`src/rtl/rvcpu_pkg.sv`:
```
// rvcpu: shared types for the CPU pipeline stages.
// Holds the execute-to-memory and memory-to-writeback bundles.
// Also holds the memory-op encodings, the stage_mem FSM states and
// the alignment helper used by the memory stage.
package rvcpu;

    localparam int Width = 32;

    typedef logic [Width-1:0] data_t;
    typedef logic [Width-1:0] pc_t;
    typedef logic [4:0]       reg_t;

    typedef struct packed {
        data_t res;
        pc_t   pc;
    } stage_ex_t;

    typedef enum logic [1:0] {
        mem_none,
        mem_load,
        mem_store
    } mem_op_t;

    typedef enum logic [1:0] {
        size_byte,
        size_half,
        size_word
    } mem_size_t;

    typedef struct packed {
        pc_t   pc;
        reg_t  rd;
        logic  rd_valid;
        data_t data;
        logic  fault;
    } stage_mem_t;

    typedef enum logic [1:0] {
        IDLE,
        REQ,
        WAIT,
        DONE
    } mem_state_t;

    // Byte accesses can never be misaligned. Halves need an even address,
    // and words need a 4-byte aligned address.
    function automatic logic is_misaligned(input mem_size_t size, input logic [1:0] offset);
        case (size)
            size_byte: return 1'b0;
            size_half: return offset[0];
            default:   return offset != 2'b00;
        endcase
    endfunction

endpackage

```
`src/rtl/stage_mem_load_formatter.sv`:
```
// load_formatter: purely combinational lane extraction for loads.
// Ports:
//   rdata       - full 32-bit word returned by data memory
//   offset      - byte offset of the access inside that word
//   size        - access size (byte / half / word)
//   is_unsigned - zero-extend instead of sign-extend
//   data        - formatted value for the destination register
module load_formatter
    import rvcpu::*;
(
    input  data_t       rdata,
    input  logic [1:0]  offset,
    input  mem_size_t   size,
    input  logic        is_unsigned,
    output data_t       data
);

    logic [15:0] lane;
    logic        sign_b;
    logic        sign_h;

    // Shift the addressed byte down to bit 0.
    // Only the low 16 bits of the shifted word can ever be returned.
    always_comb begin
        lane   = 16'(rdata >> {offset, 3'b000});
        sign_b = ~is_unsigned & lane[7];
        sign_h = ~is_unsigned & lane[15];
        data   = rdata;
        case (size)
            size_byte: data = {{24{sign_b}}, lane[7:0]};
            size_half: data = {{16{sign_h}}, lane[15:0]};
            default:   data = rdata;
        endcase
    end

endmodule

```
`src/rtl/stage_mem.sv`:
```
// stage_mem: pipeline memory stage between execute and writeback.
// It accepts one execute bundle at a time. An aligned load or store
// issues a single data-memory request; other bundles pass straight
// through. The stage then presents one writeback bundle.
// Ports:
//   clk, rst                 - clock, asynchronous active-low reset
//   in_valid/in_ready        - execute bundle handshake
//   ex, rd, rd_valid         - execute result and destination register
//   store_data, mem_op,
//   mem_size, mem_unsigned   - memory-op side information
//   dmem_req_*/dmem_addr/
//   dmem_we/dmem_wdata/
//   dmem_wstrb               - data-memory request channel
//   dmem_rsp_valid/rdata     - data-memory load response channel
//   out_valid/out_ready/out  - writeback bundle handshake
module stage_mem
    import rvcpu::*;
#(
    parameter int Width = rvcpu::Width
) (
    input  logic             clk,
    input  logic             rst,
    input  logic             in_valid,
    output logic             in_ready,
    input  stage_ex_t        ex,
    input  reg_t             rd,
    input  logic             rd_valid,
    input  logic [Width-1:0] store_data,
    input  mem_op_t          mem_op,
    input  mem_size_t        mem_size,
    input  logic             mem_unsigned,
    output logic             dmem_req_valid,
    input  logic             dmem_req_ready,
    output logic [Width-1:0] dmem_addr,
    output logic             dmem_we,
    output logic [Width-1:0] dmem_wdata,
    output logic [3:0]       dmem_wstrb,
    input  logic             dmem_rsp_valid,
    input  logic [Width-1:0] dmem_rdata,
    output logic             out_valid,
    input  logic             out_ready,
    output stage_mem_t       out
);

    mem_state_t state;
    mem_state_t state_next;
    mem_state_t dispatch_state;

    logic       in_accept;
    logic       mem_access;
    logic       misaligned;

    data_t      wdata_fmt;
    logic [3:0] wstrb_fmt;

    data_t      res_q;
    pc_t        pc_q;
    reg_t       rd_q;
    logic       rd_valid_q;
    logic       we_q;
    data_t      wdata_q;
    logic [3:0] wstrb_q;
    mem_size_t  size_q;
    logic       unsigned_q;
    stage_mem_t out_q;
    data_t      load_data;

    // A new bundle can enter when the stage is empty. It can also enter
    // when the current result leaves in this same cycle, which is the
    // back-to-back case.
    assign in_ready   = (state == IDLE) || (state == DONE && out_ready);
    assign in_accept  = in_valid && in_ready;
    assign mem_access = (mem_op == mem_load) || (mem_op == mem_store);
    assign misaligned = mem_access && is_misaligned(mem_size, ex.res[1:0]);

    // Only aligned memory ops go to the bus.
    // Pass-through bundles and faulting bundles finish immediately.
    always_comb begin
        dispatch_state = DONE;
        if (mem_access && !misaligned) begin
            dispatch_state = REQ;
        end
    end

    // Replicate the store data across every lane it could land in.
    // The strobe then selects the lane that is actually written.
    always_comb begin
        wdata_fmt = store_data;
        wstrb_fmt = 4'b1111;
        case (mem_size)
            size_byte: begin
                wdata_fmt = {4{store_data[7:0]}};
                wstrb_fmt = 4'b0001 << ex.res[1:0];
            end
            size_half: begin
                wdata_fmt = {2{store_data[15:0]}};
                wstrb_fmt = 4'b0011 << ex.res[1:0];
            end
            default: begin
                wdata_fmt = store_data;
                wstrb_fmt = 4'b1111;
            end
        endcase
        if (mem_op != mem_store) begin
            wstrb_fmt = 4'b0000;
        end
    end

    always_comb begin
        state_next = state;
        case (state)
            IDLE: begin
                if (in_accept) begin
                    state_next = dispatch_state;
                end
            end
            REQ: begin
                if (dmem_req_ready) begin
                    state_next = we_q ? DONE : WAIT;
                end
            end
            WAIT: begin
                if (dmem_rsp_valid) begin
                    state_next = DONE;
                end
            end
            DONE: begin
                if (out_ready) begin
                    state_next = in_accept ? dispatch_state : IDLE;
                end
            end
            default: state_next = IDLE;
        endcase
    end

    always_ff @(posedge clk or negedge rst) begin
        if (!rst) begin
            state <= IDLE;
        end else begin
            state <= state_next;
        end
    end

    // The request fields only change on acceptance. Acceptance cannot
    // happen in REQ, so the bus sees stable values for the whole
    // backpressure window.
    always_ff @(posedge clk or negedge rst) begin
        if (!rst) begin
            res_q      <= '0;
            pc_q       <= '0;
            rd_q       <= '0;
            rd_valid_q <= 1'b0;
            we_q       <= 1'b0;
            wdata_q    <= '0;
            wstrb_q    <= '0;
            size_q     <= size_byte;
            unsigned_q <= 1'b0;
            out_q      <= '0;
        end else if (in_accept) begin
            res_q      <= ex.res;
            pc_q       <= ex.pc;
            rd_q       <= rd;
            rd_valid_q <= rd_valid && (mem_op != mem_store);
            we_q       <= (mem_op == mem_store);
            wdata_q    <= wdata_fmt;
            wstrb_q    <= wstrb_fmt;
            size_q     <= mem_size;
            unsigned_q <= mem_unsigned;
            if (dispatch_state == DONE) begin
                out_q <= '{pc: ex.pc, rd: rd, rd_valid: rd_valid && !misaligned,
                           data: ex.res, fault: misaligned};
            end
        end else if (state == REQ && dmem_req_ready && we_q) begin
            out_q <= '{pc: pc_q, rd: rd_q, rd_valid: 1'b0, data: res_q, fault: 1'b0};
        end else if (state == WAIT && dmem_rsp_valid) begin
            out_q <= '{pc: pc_q, rd: rd_q, rd_valid: rd_valid_q, data: load_data, fault: 1'b0};
        end
    end

    load_formatter u_load_formatter (
        .rdata       (dmem_rdata),
        .offset      (res_q[1:0]),
        .size        (size_q),
        .is_unsigned (unsigned_q),
        .data        (load_data)
    );

    assign dmem_req_valid = (state == REQ);
    assign dmem_addr      = {res_q[Width-1:2], 2'b00};
    assign dmem_we        = we_q;
    assign dmem_wdata     = wdata_q;
    assign dmem_wstrb     = wstrb_q;
    assign out_valid      = (state == DONE);
    assign out            = out_q;

endmodule
```
`config.mk`:
```
export PLATFORM = asap7
export DESIGN_NAME = stage_mem
export DESIGN_NICKNAME = d
export VERILOG_FILES = /design/src/rtl/rvcpu_pkg.sv /design/src/rtl/stage_mem_load_formatter.sv /design/src/rtl/stage_mem.sv
export SDC_FILE = /design/constraint.sdc
export NUM_CORES = 1
export LEC_CHECK = 0
export BUFFER_PORTS_ARGS = -buffer_cell BUFx2_ASAP7_75t_R
export CAP_MARGIN = 10
export CORE_AREA = 3 3 18.9 19.1
export CORNER = TC
export DETAILED_ROUTE_END_ITERATION = 10
export DIE_AREA = 0 0 21.9 22.1
export PLACE_DENSITY = 0.95
export SKIP_LAST_GASP = 1
export SLEW_MARGIN = 20
export SYNTH_ARGS = -nofsm -noshare
export SYNTH_HDL_FRONTEND = slang
export SYNTH_SLANG_ARGS = --single-unit
```
`constraint.sdc`:
```
# times in ps, capacitances in fF
create_clock -name clk -period 440 [get_ports clk]
set_input_delay 22 -clock clk [delete_from_list [all_inputs] [get_ports clk]]
set_output_delay 22 -clock clk [all_outputs]
set_load 3 [all_outputs]
```
# Yosys cells after proc, flatten, opt, wreduce, memory -nomap -nowiden

Index checks and enable logic that the tools add are counted.

Eq/ne operators: 14
Shifts and indexed selects: 3
Multiplexer cells: 17
Bitwise operators: 3
Reduce and logical (&&, ||, !) cells: 19

Operators by type and width:

| cell                                                                    | number |
|---|---|
| 71-bit 2-to-1 mux                                                       | 4 |
| 32-bit one-hot mux with 2 select lines                                  | 2 |
| 32-bit by 5-bit >> shifter with 16-bit output                           | 1 |
| 2-bit 2-to-1 mux                                                        | 6 |
| 1-bit logical AND                                                       | 9 |
| 2-bit by 1-bit == test with 1-bit output, second input constant         | 4 |
| 2-bit == test, second input constant                                    | 4 |
| 2-bit one-hot mux with 4 select lines                                   | 1 |
| 4-bit one-hot mux with 2 select lines                                   | 1 |
| 2-bit zero test                                                         | 3 |
| 2-bit by 1-bit inequality test with 1-bit output, second input constant | 3 |
| 2-bit inequality test, second input constant                            | 3 |
| 4-bit 2-to-1 mux                                                        | 1 |
| 4-bit AND reduction                                                     | 1 |
| 1-bit by 2-bit << shifter with 4-bit output, first input constant       | 1 |
| 2-bit by 2-bit << shifter with 4-bit output, first input constant       | 1 |
| 3-bit nonzero test                                                      | 1 |
| 1-bit bitwise AND                                                       | 2 |
| 1-bit logical OR                                                        | 2 |
| 1-bit one-hot mux with 2 select lines                                   | 1 |
| 2-bit AND reduction                                                     | 1 |
| 2-bit nonzero test                                                      | 1 |
| 1-bit zero test                                                         | 1 |
| 1-bit 2-to-1 mux                                                        | 1 |
| 1-bit inverter                                                          | 1 |

Register bits after elaboration: 183
Output and inout port bits: 143
Logic and storage cells: 71

# Logic depth before layout (Yosys ltp)

Depth after elaboration: 9
Mapped depth: 10

# Cells and area by module

Synthesis repeated with hierarchy kept, for this count alone.

Cell total of the unflattened synthesis: 1150
Area total of the unflattened synthesis: 152.259 sq um

Modules (own cells, without submodules):

| module         | times used | cells an instance | area an instance (sq um) | seq. area each (sq um) |
|---|---|---|---|---|
| stage_mem      | 1          | 1045              | 140.916                  | 69.372 |
| load_formatter | 1          | 105               | 11.343                   | 0.000 |

# Worst setup path before layout

No wires, ideal clock.

Path kind: reg2reg
Start point: reg state[0]
End point: reg out_q, in the netlist out[13]
Data arrival time: 279.6 ps
Required time: 411.5 ps
Path slack: 131.9 ps
Stages on the path, launching flop included: 9
Period minus slack after synthesis: 308.1 ps
Cells stage by stage: DFFASRHQNx1 > BUFx4f > INVx1 > AND4x1 > OR4x1 > OAI21x1 > BUFx3 > BUFx6f > AOI22x1

Longest elaborated chain between the ends: 6
Elaborated cells between the ends (all ways): 15

Ends and longest elaborated chain:

| what                                                                                                    | line             | text |
|---|---|---|
| from (decl)                                                                                             | stage_mem.sv:45  | `mem_state_t state;` |
| from (signal assigned)                                                                                  | stage_mem.sv:140 | `state <= state_next;` |
| 2-bit == test                                                                                           | stage_mem.sv:71  | `assign in_ready = (state == IDLE) \|\| (state == DONE && out_ready);` |
| 1-bit logical AND                                                                                       | stage_mem.sv:71  |  |
| 1-bit logical OR                                                                                        | stage_mem.sv:71  |  |
| 1-bit logical AND                                                                                       | stage_mem.sv:72  | `assign in_accept = in_valid && in_ready;` |
| 2-bit by 1-bit inequality test with 1-bit output (no line) / 3-bit nonzero test (equally long branches) | --               |  |
| 2-bit AND reduction (no line)                                                                           | --               |  |
| to (signal assigned)                                                                                    | stage_mem.sv:170 | `out_q <= '{pc: ex.pc, rd: rd, rd_valid: rd_valid && !misaligned,` |
| to (signal assigned)                                                                                    | stage_mem.sv:174 | `out_q <= '{pc: pc_q, rd: rd_q, rd_valid: 1'b0, data: res_q, fault: 1'b0};` |
| to (signal assigned)                                                                                    | stage_mem.sv:176 | `out_q <= '{pc: pc_q, rd: rd_q, rd_valid: rd_valid_q, data: load_data, fault: 1'b0};` |
| to (decl)                                                                                               | stage_mem.sv:65  | `stage_mem_t out_q;` |

Several ways; a longest one is shown, not always the timed one.
A chain may end at the register's enable or synchronous reset.

# Final worst setup path

Start point: reg state[1]
End point: reg wdata_q[20], in the netlist dmem_wdata[20]

Longest elaborated chain between the ends: 4
Elaborated cells between the ends (all ways): 5

Ends and longest elaborated chain:

| what                  | line             | text |
|---|---|---|
| 2-bit == test         | stage_mem.sv:71  |  |
| 1-bit logical AND     | stage_mem.sv:71  |  |
| 1-bit logical OR (*)  | stage_mem.sv:71  |  |
| 1-bit logical AND (*) | stage_mem.sv:72  |  |
| to (signal assigned)  | stage_mem.sv:165 | `wdata_q <= wdata_fmt;` |
| to (decl)             | stage_mem.sv:61  | `data_t wdata_q;` |

Every way passes the cells marked *; elsewhere a longest branch is shown, timed or not.

==> impl_summary.txt <==
----------------------------------------------------
[Timing]
  Final critical-path setup slack ... 48.2 ps
  Setup violators final ... 0
  Final-layout setup total negative slack ... 0 ps
  Fmax ... 2550 MHz
  Setup repair after global routing missed its margin ... no
  Final period demand of the worst path ... 392 ps
  Final count of hold timing violations ... 0
  Hold Slack ... 0.935 ps
  Slew Viols, Final ... 0
  Slew @ Worst Pin ... 192 ps
  Layout Skew ... 7.75 ps
  Worst rel slew slack ... 40.0%
  Tcrit/Tclk final ... 89.0%

[Synthesis]
  Number of instances in the synthesized netlist ... 1062
  Main combinational cell family by area after synthesis ... compound AO/OA/AOI/OAI gates
  Synthesized area ... 146 sq um
  Fraction of the yosys area taken by sequential cells ... 47.7%
  Yosys cell types ... 32
  Seq cells post-synth ... 183
  Adder-cell share of the synthesized area ... 0%
  Synthesized-area fraction occupied by xor and xnor cells ... 0.110%
  Fraction of the mapped netlist area in compound gates ... 25.7%
  Area share of and/or/nand/nor cells after synthesis ... 15.6%
  Synth warnings ... 1
  Synthesized area per cell ... 0.137 sq um

[Global route]
  GRT M3 Usage ... 23.9%
  Total overflow reported by the global router ... 0
  Grt M2 use ... 21.5%
  Number of global-route vias before repair ... 12500
  GR peak layer ... M3
  Pin count of the biggest net entering global routing ... 172
  GRT M4 Usage ... 6.41%
  Total routing resource utilization after global routing ... 11.7%
  Global-route wire length before repair ... 7110 um

[Detailed routing]
  Drt total wl ... 4930 um
  DRC violations left ... 0
  1st-pass router iterations ... 4
  Number of vias per cell after detailed routing ... 6.99
  Avg WL per Cell ... 2.55 um
  Number of nets with antenna violations after routing ... 0
  Number of DRC violations after detailed-routing iteration 0 ... 343
  Via count ... 13500

[Floorplanning]
  Die outline width ... 21.9 um
  Die area ... 484 sq um
  CORE AREA ... 249 sq um
  Effective utilization at floorplan ... 58.5%
  Die Ht ... 22.1 um
  Top-Level Pins ... 288
  Count of standard-cell rows ... 58

[Setup path]
  Class of the most critical setup path ... reg2reg
  Worst setup endpoint ... dmem_wdata[20]
  Signal arrival time at the worst endpoint ... 462 ps
  Startpoint of the most critical register-to-register path ... state[1]
  Crit-path max FO ... 171
  Number of buffer and inverter stages on the critical path ... 3
  CP Depth ... 8
  Crit start category ... flop
  Cell type with the highest occurrence count on the critical path ... BUFx2_ASAP7_75t_R
  Largest stage delay, worst path ... 96 ps
  WP data required ... 510 ps
  CP startpoint ... state[1]
  Setup slack, reg-to-reg ... 48 ps
  Family of cells with the greatest summed delay on the critical path ... flip-flops
  Ordered cell list for the critical path ... NOR2x2 > AND3x4 > OR2x2 > BUFx24 > OA211x2 > BUFx2 > AOI21x1 > BUFx2
  Reg2Reg Capture Point ... dmem_wdata[20]
  Worst Reg2Reg Path Length in Cells ... 8
  Library cell contributing the largest single delay on the critical path ... DFFASRHQNx1_ASAP7_75t_R
  Kind of end point of the critical path ... flop

[Clock tree]
  Number of buffers added by the clock tree synthesis step ... 17
  Cell chosen for the clock root ... BUFx4_ASAP7_75t_R
  Clock transition at the registers of the reported paths ... 20 ps
  TritonCTS clock tree ... built
  Number of sinks handled by clock tree synthesis ... 183
  H-tree Lvls ... 4
  Buffers inserted during post-CTS setup optimization ... 0
  Number of buffers between clock root and the deepest sink ... 2
  Skew-Pair Late Insertion Delay ... 89 ps

[Placement]
  Final estimated routing congestion in global placement ... 0.579
  Number of I/O port buffers ... 285
  Number of cells in the design after placement ... 1561
  Worst slack, placed ... 76.7 ps
  Placed inst area ... 171 sq um
  Half-perimeter wire length after detailed placement ... 3140 um

[Power]
  Cell leakage power ... 0.145 uW
  Int Pwr ... 1950 uW
  Sequential share of power ... 31.1%
  Switching power share of the total ... 41.7%
  Sw Pwr ... 1390 uW
  Peak supply drop ... 8.54 mV
  Clock group share of total power ... 12.8%
  Cell Pwr Density ... 16500 nW/um^2
  Part of the power in combinational logic ... 56.2%

[Layout]
  Area growth from synthesis to layout ... 39.2%
  Area of the multi-input gates ... 60.2 sq um
  Antenna diode count ... 0
  Number of inserted filler cells in the final layout ... 940
  Fraction of final layout cells with drive strength greater than 1 ... 49.0%
  Count of non-filler cells in the finished layout ... 1933
  Final design instance area without fill ... 203 sq um
  Register Area ... 69.4 sq um
  Final #Nets ... 1949

[Job]
  Max-capacitance violation count ... 0

[Run status]
  Result of the run ... completed

[Min path]
  Type of the worst min-delay path ... in2async

----------------------------------------------------
-- worst register-to-register path, stage by stage (launching register included) --
cell and delay [ps]:
DFFASRHQNx1_ASAP7_75t_R 96, NOR2x2_ASAP7_75t_R 28, AND3x4_ASAP7_75t_R 38, OR2x2_ASAP7_75t_R 29, BUFx24_ASAP7_75t_R 41, OA211x2_ASAP7_75t_R 82
BUFx2_ASAP7_75t_R 22, AOI21x1_ASAP7_75t_R 13, BUFx2_ASAP7_75t_R 25
-- stage by stage --
step | power (uW) | util, %
after global placement | 2690 | 68.8
after global routing | 3440 | 81.5
after detailed placement | 2720 | 68.8
after floorplan | 2400 | -
final | 3340 | 81.5
after CTS | 3290 | 80.9
-- synth_stat cells (all sizes together) --
cell type,instances,area share [%]
AOI221,1,0.14
AND4,1,0.070
AO32,2,0.16
NAND2,88,5.3
INV,162,4.9
BUF,102,6.0
OR3,20,1.2
AO22,7,0.63
OAI22,2,0.20
AO221,3,0.30
NOR2,70,4.2
DFFASRHQN,183,48
OA21,107,7.5
AOI21,20,1.6
TIELO,1,0.030
AND3,4,0.32
OR2,14,0.84
OA211,33,2.6
TIEHI,1,0.030
OAI21,5,0.40
AND2,55,3.3
XOR2,1,0.11
OA22,5,0.50
OR4,4,0.28
AO21,138,8.3
AOI22,33,3.3
-- layer usage --
metal	wire [um]	vias up
M1	-	4712
M2	1300	7100
M3	2390	1426
M4	861	268
M5	384	0
M6	0	0
M7	0	-
-- state kept, by name (all words and copies together), names as in the netlist --
name	cells
dmem_wdata	32
pc_q	32
rd_valid_q	1
rd_q	5
unsigned_q	1
state	2
res_q	32
dmem_we	1
size_q	2
out	71
dmem_wstrb	4
-- placed cells by master, fill, tap and decap left out, drive strengths merged, types with 33 or more instances in the layout --
cell / netlist / layout
OA21: 107 / 107
AO21: 138 / 138
BUF: 102 / 661
OA211: 33 / 33
INV: 162 / 169
AND2: 55 / 55
DFFASRHQN: 183 / 183
NOR2: 70 / 70
NAND2: 88 / 88
AOI22: 33 / 33
TIEHI: 1 / 183
-- worst min path at each step --
stage / depth (start not counted) / startpoint / to / slack [ps]
floorplan: 0 / rst / dmem_wdata[0] / 0.8
detailed placement: 2 / ex[54] / res_q[22] / 50
finish: 5 / rst / res_q[9] / 0.9
CTS: 4 / rd_valid / out[33] / -18
global route: 4 / in_valid / out[0] / 0.6
global placement: 2 / ex[30] / pc_q[30] / 49
-- power groups by stage --
stage | sequential, uW | combinational [uW] | clock [uW]
final | 1040 | 1880 | 426
after global routing | 1050 | 1950 | 439
after CTS | 1030 | 1840 | 425
after detailed placement | 1040 | 1680 | 0
after global placement | 1030 | 1650 | 0
after floorplan | 1010 | 1390 | 0
-- final cells by class --
cell class / count / share of cell area [%]
Sequential cell: 183 / 34.2
Multi-Input combinational cell: 613 / 29.7
Timing Repair Buffer: 642 / 23.6
Clock inverter: 13 / 1.43
Clock buffer: 19 / 1.84
Tie cell: 185 / 3.99
Tap cell: 116 / 1.67
Inverter: 162 / 3.50
-- repair_timing --
action	CTS	global route
hold buffers	319	21
endpoints found under the setup margin	0	0
hold endpoints to repair	261	19
-- kinds of logic (layout without fill, tap and decap cells) --
| kind of cell | after synthesis | in the layout |
|---|---|---|
| other cells | 2 | 185 |
| compound gates | 356 | 356 |
| simple gates | 256 | 256 |
| flops | 183 | 183 |
| buf+inv | 264 | 836 |
| xor+xnor | 1 | 1 |
(Power assumes the default switching activity.)
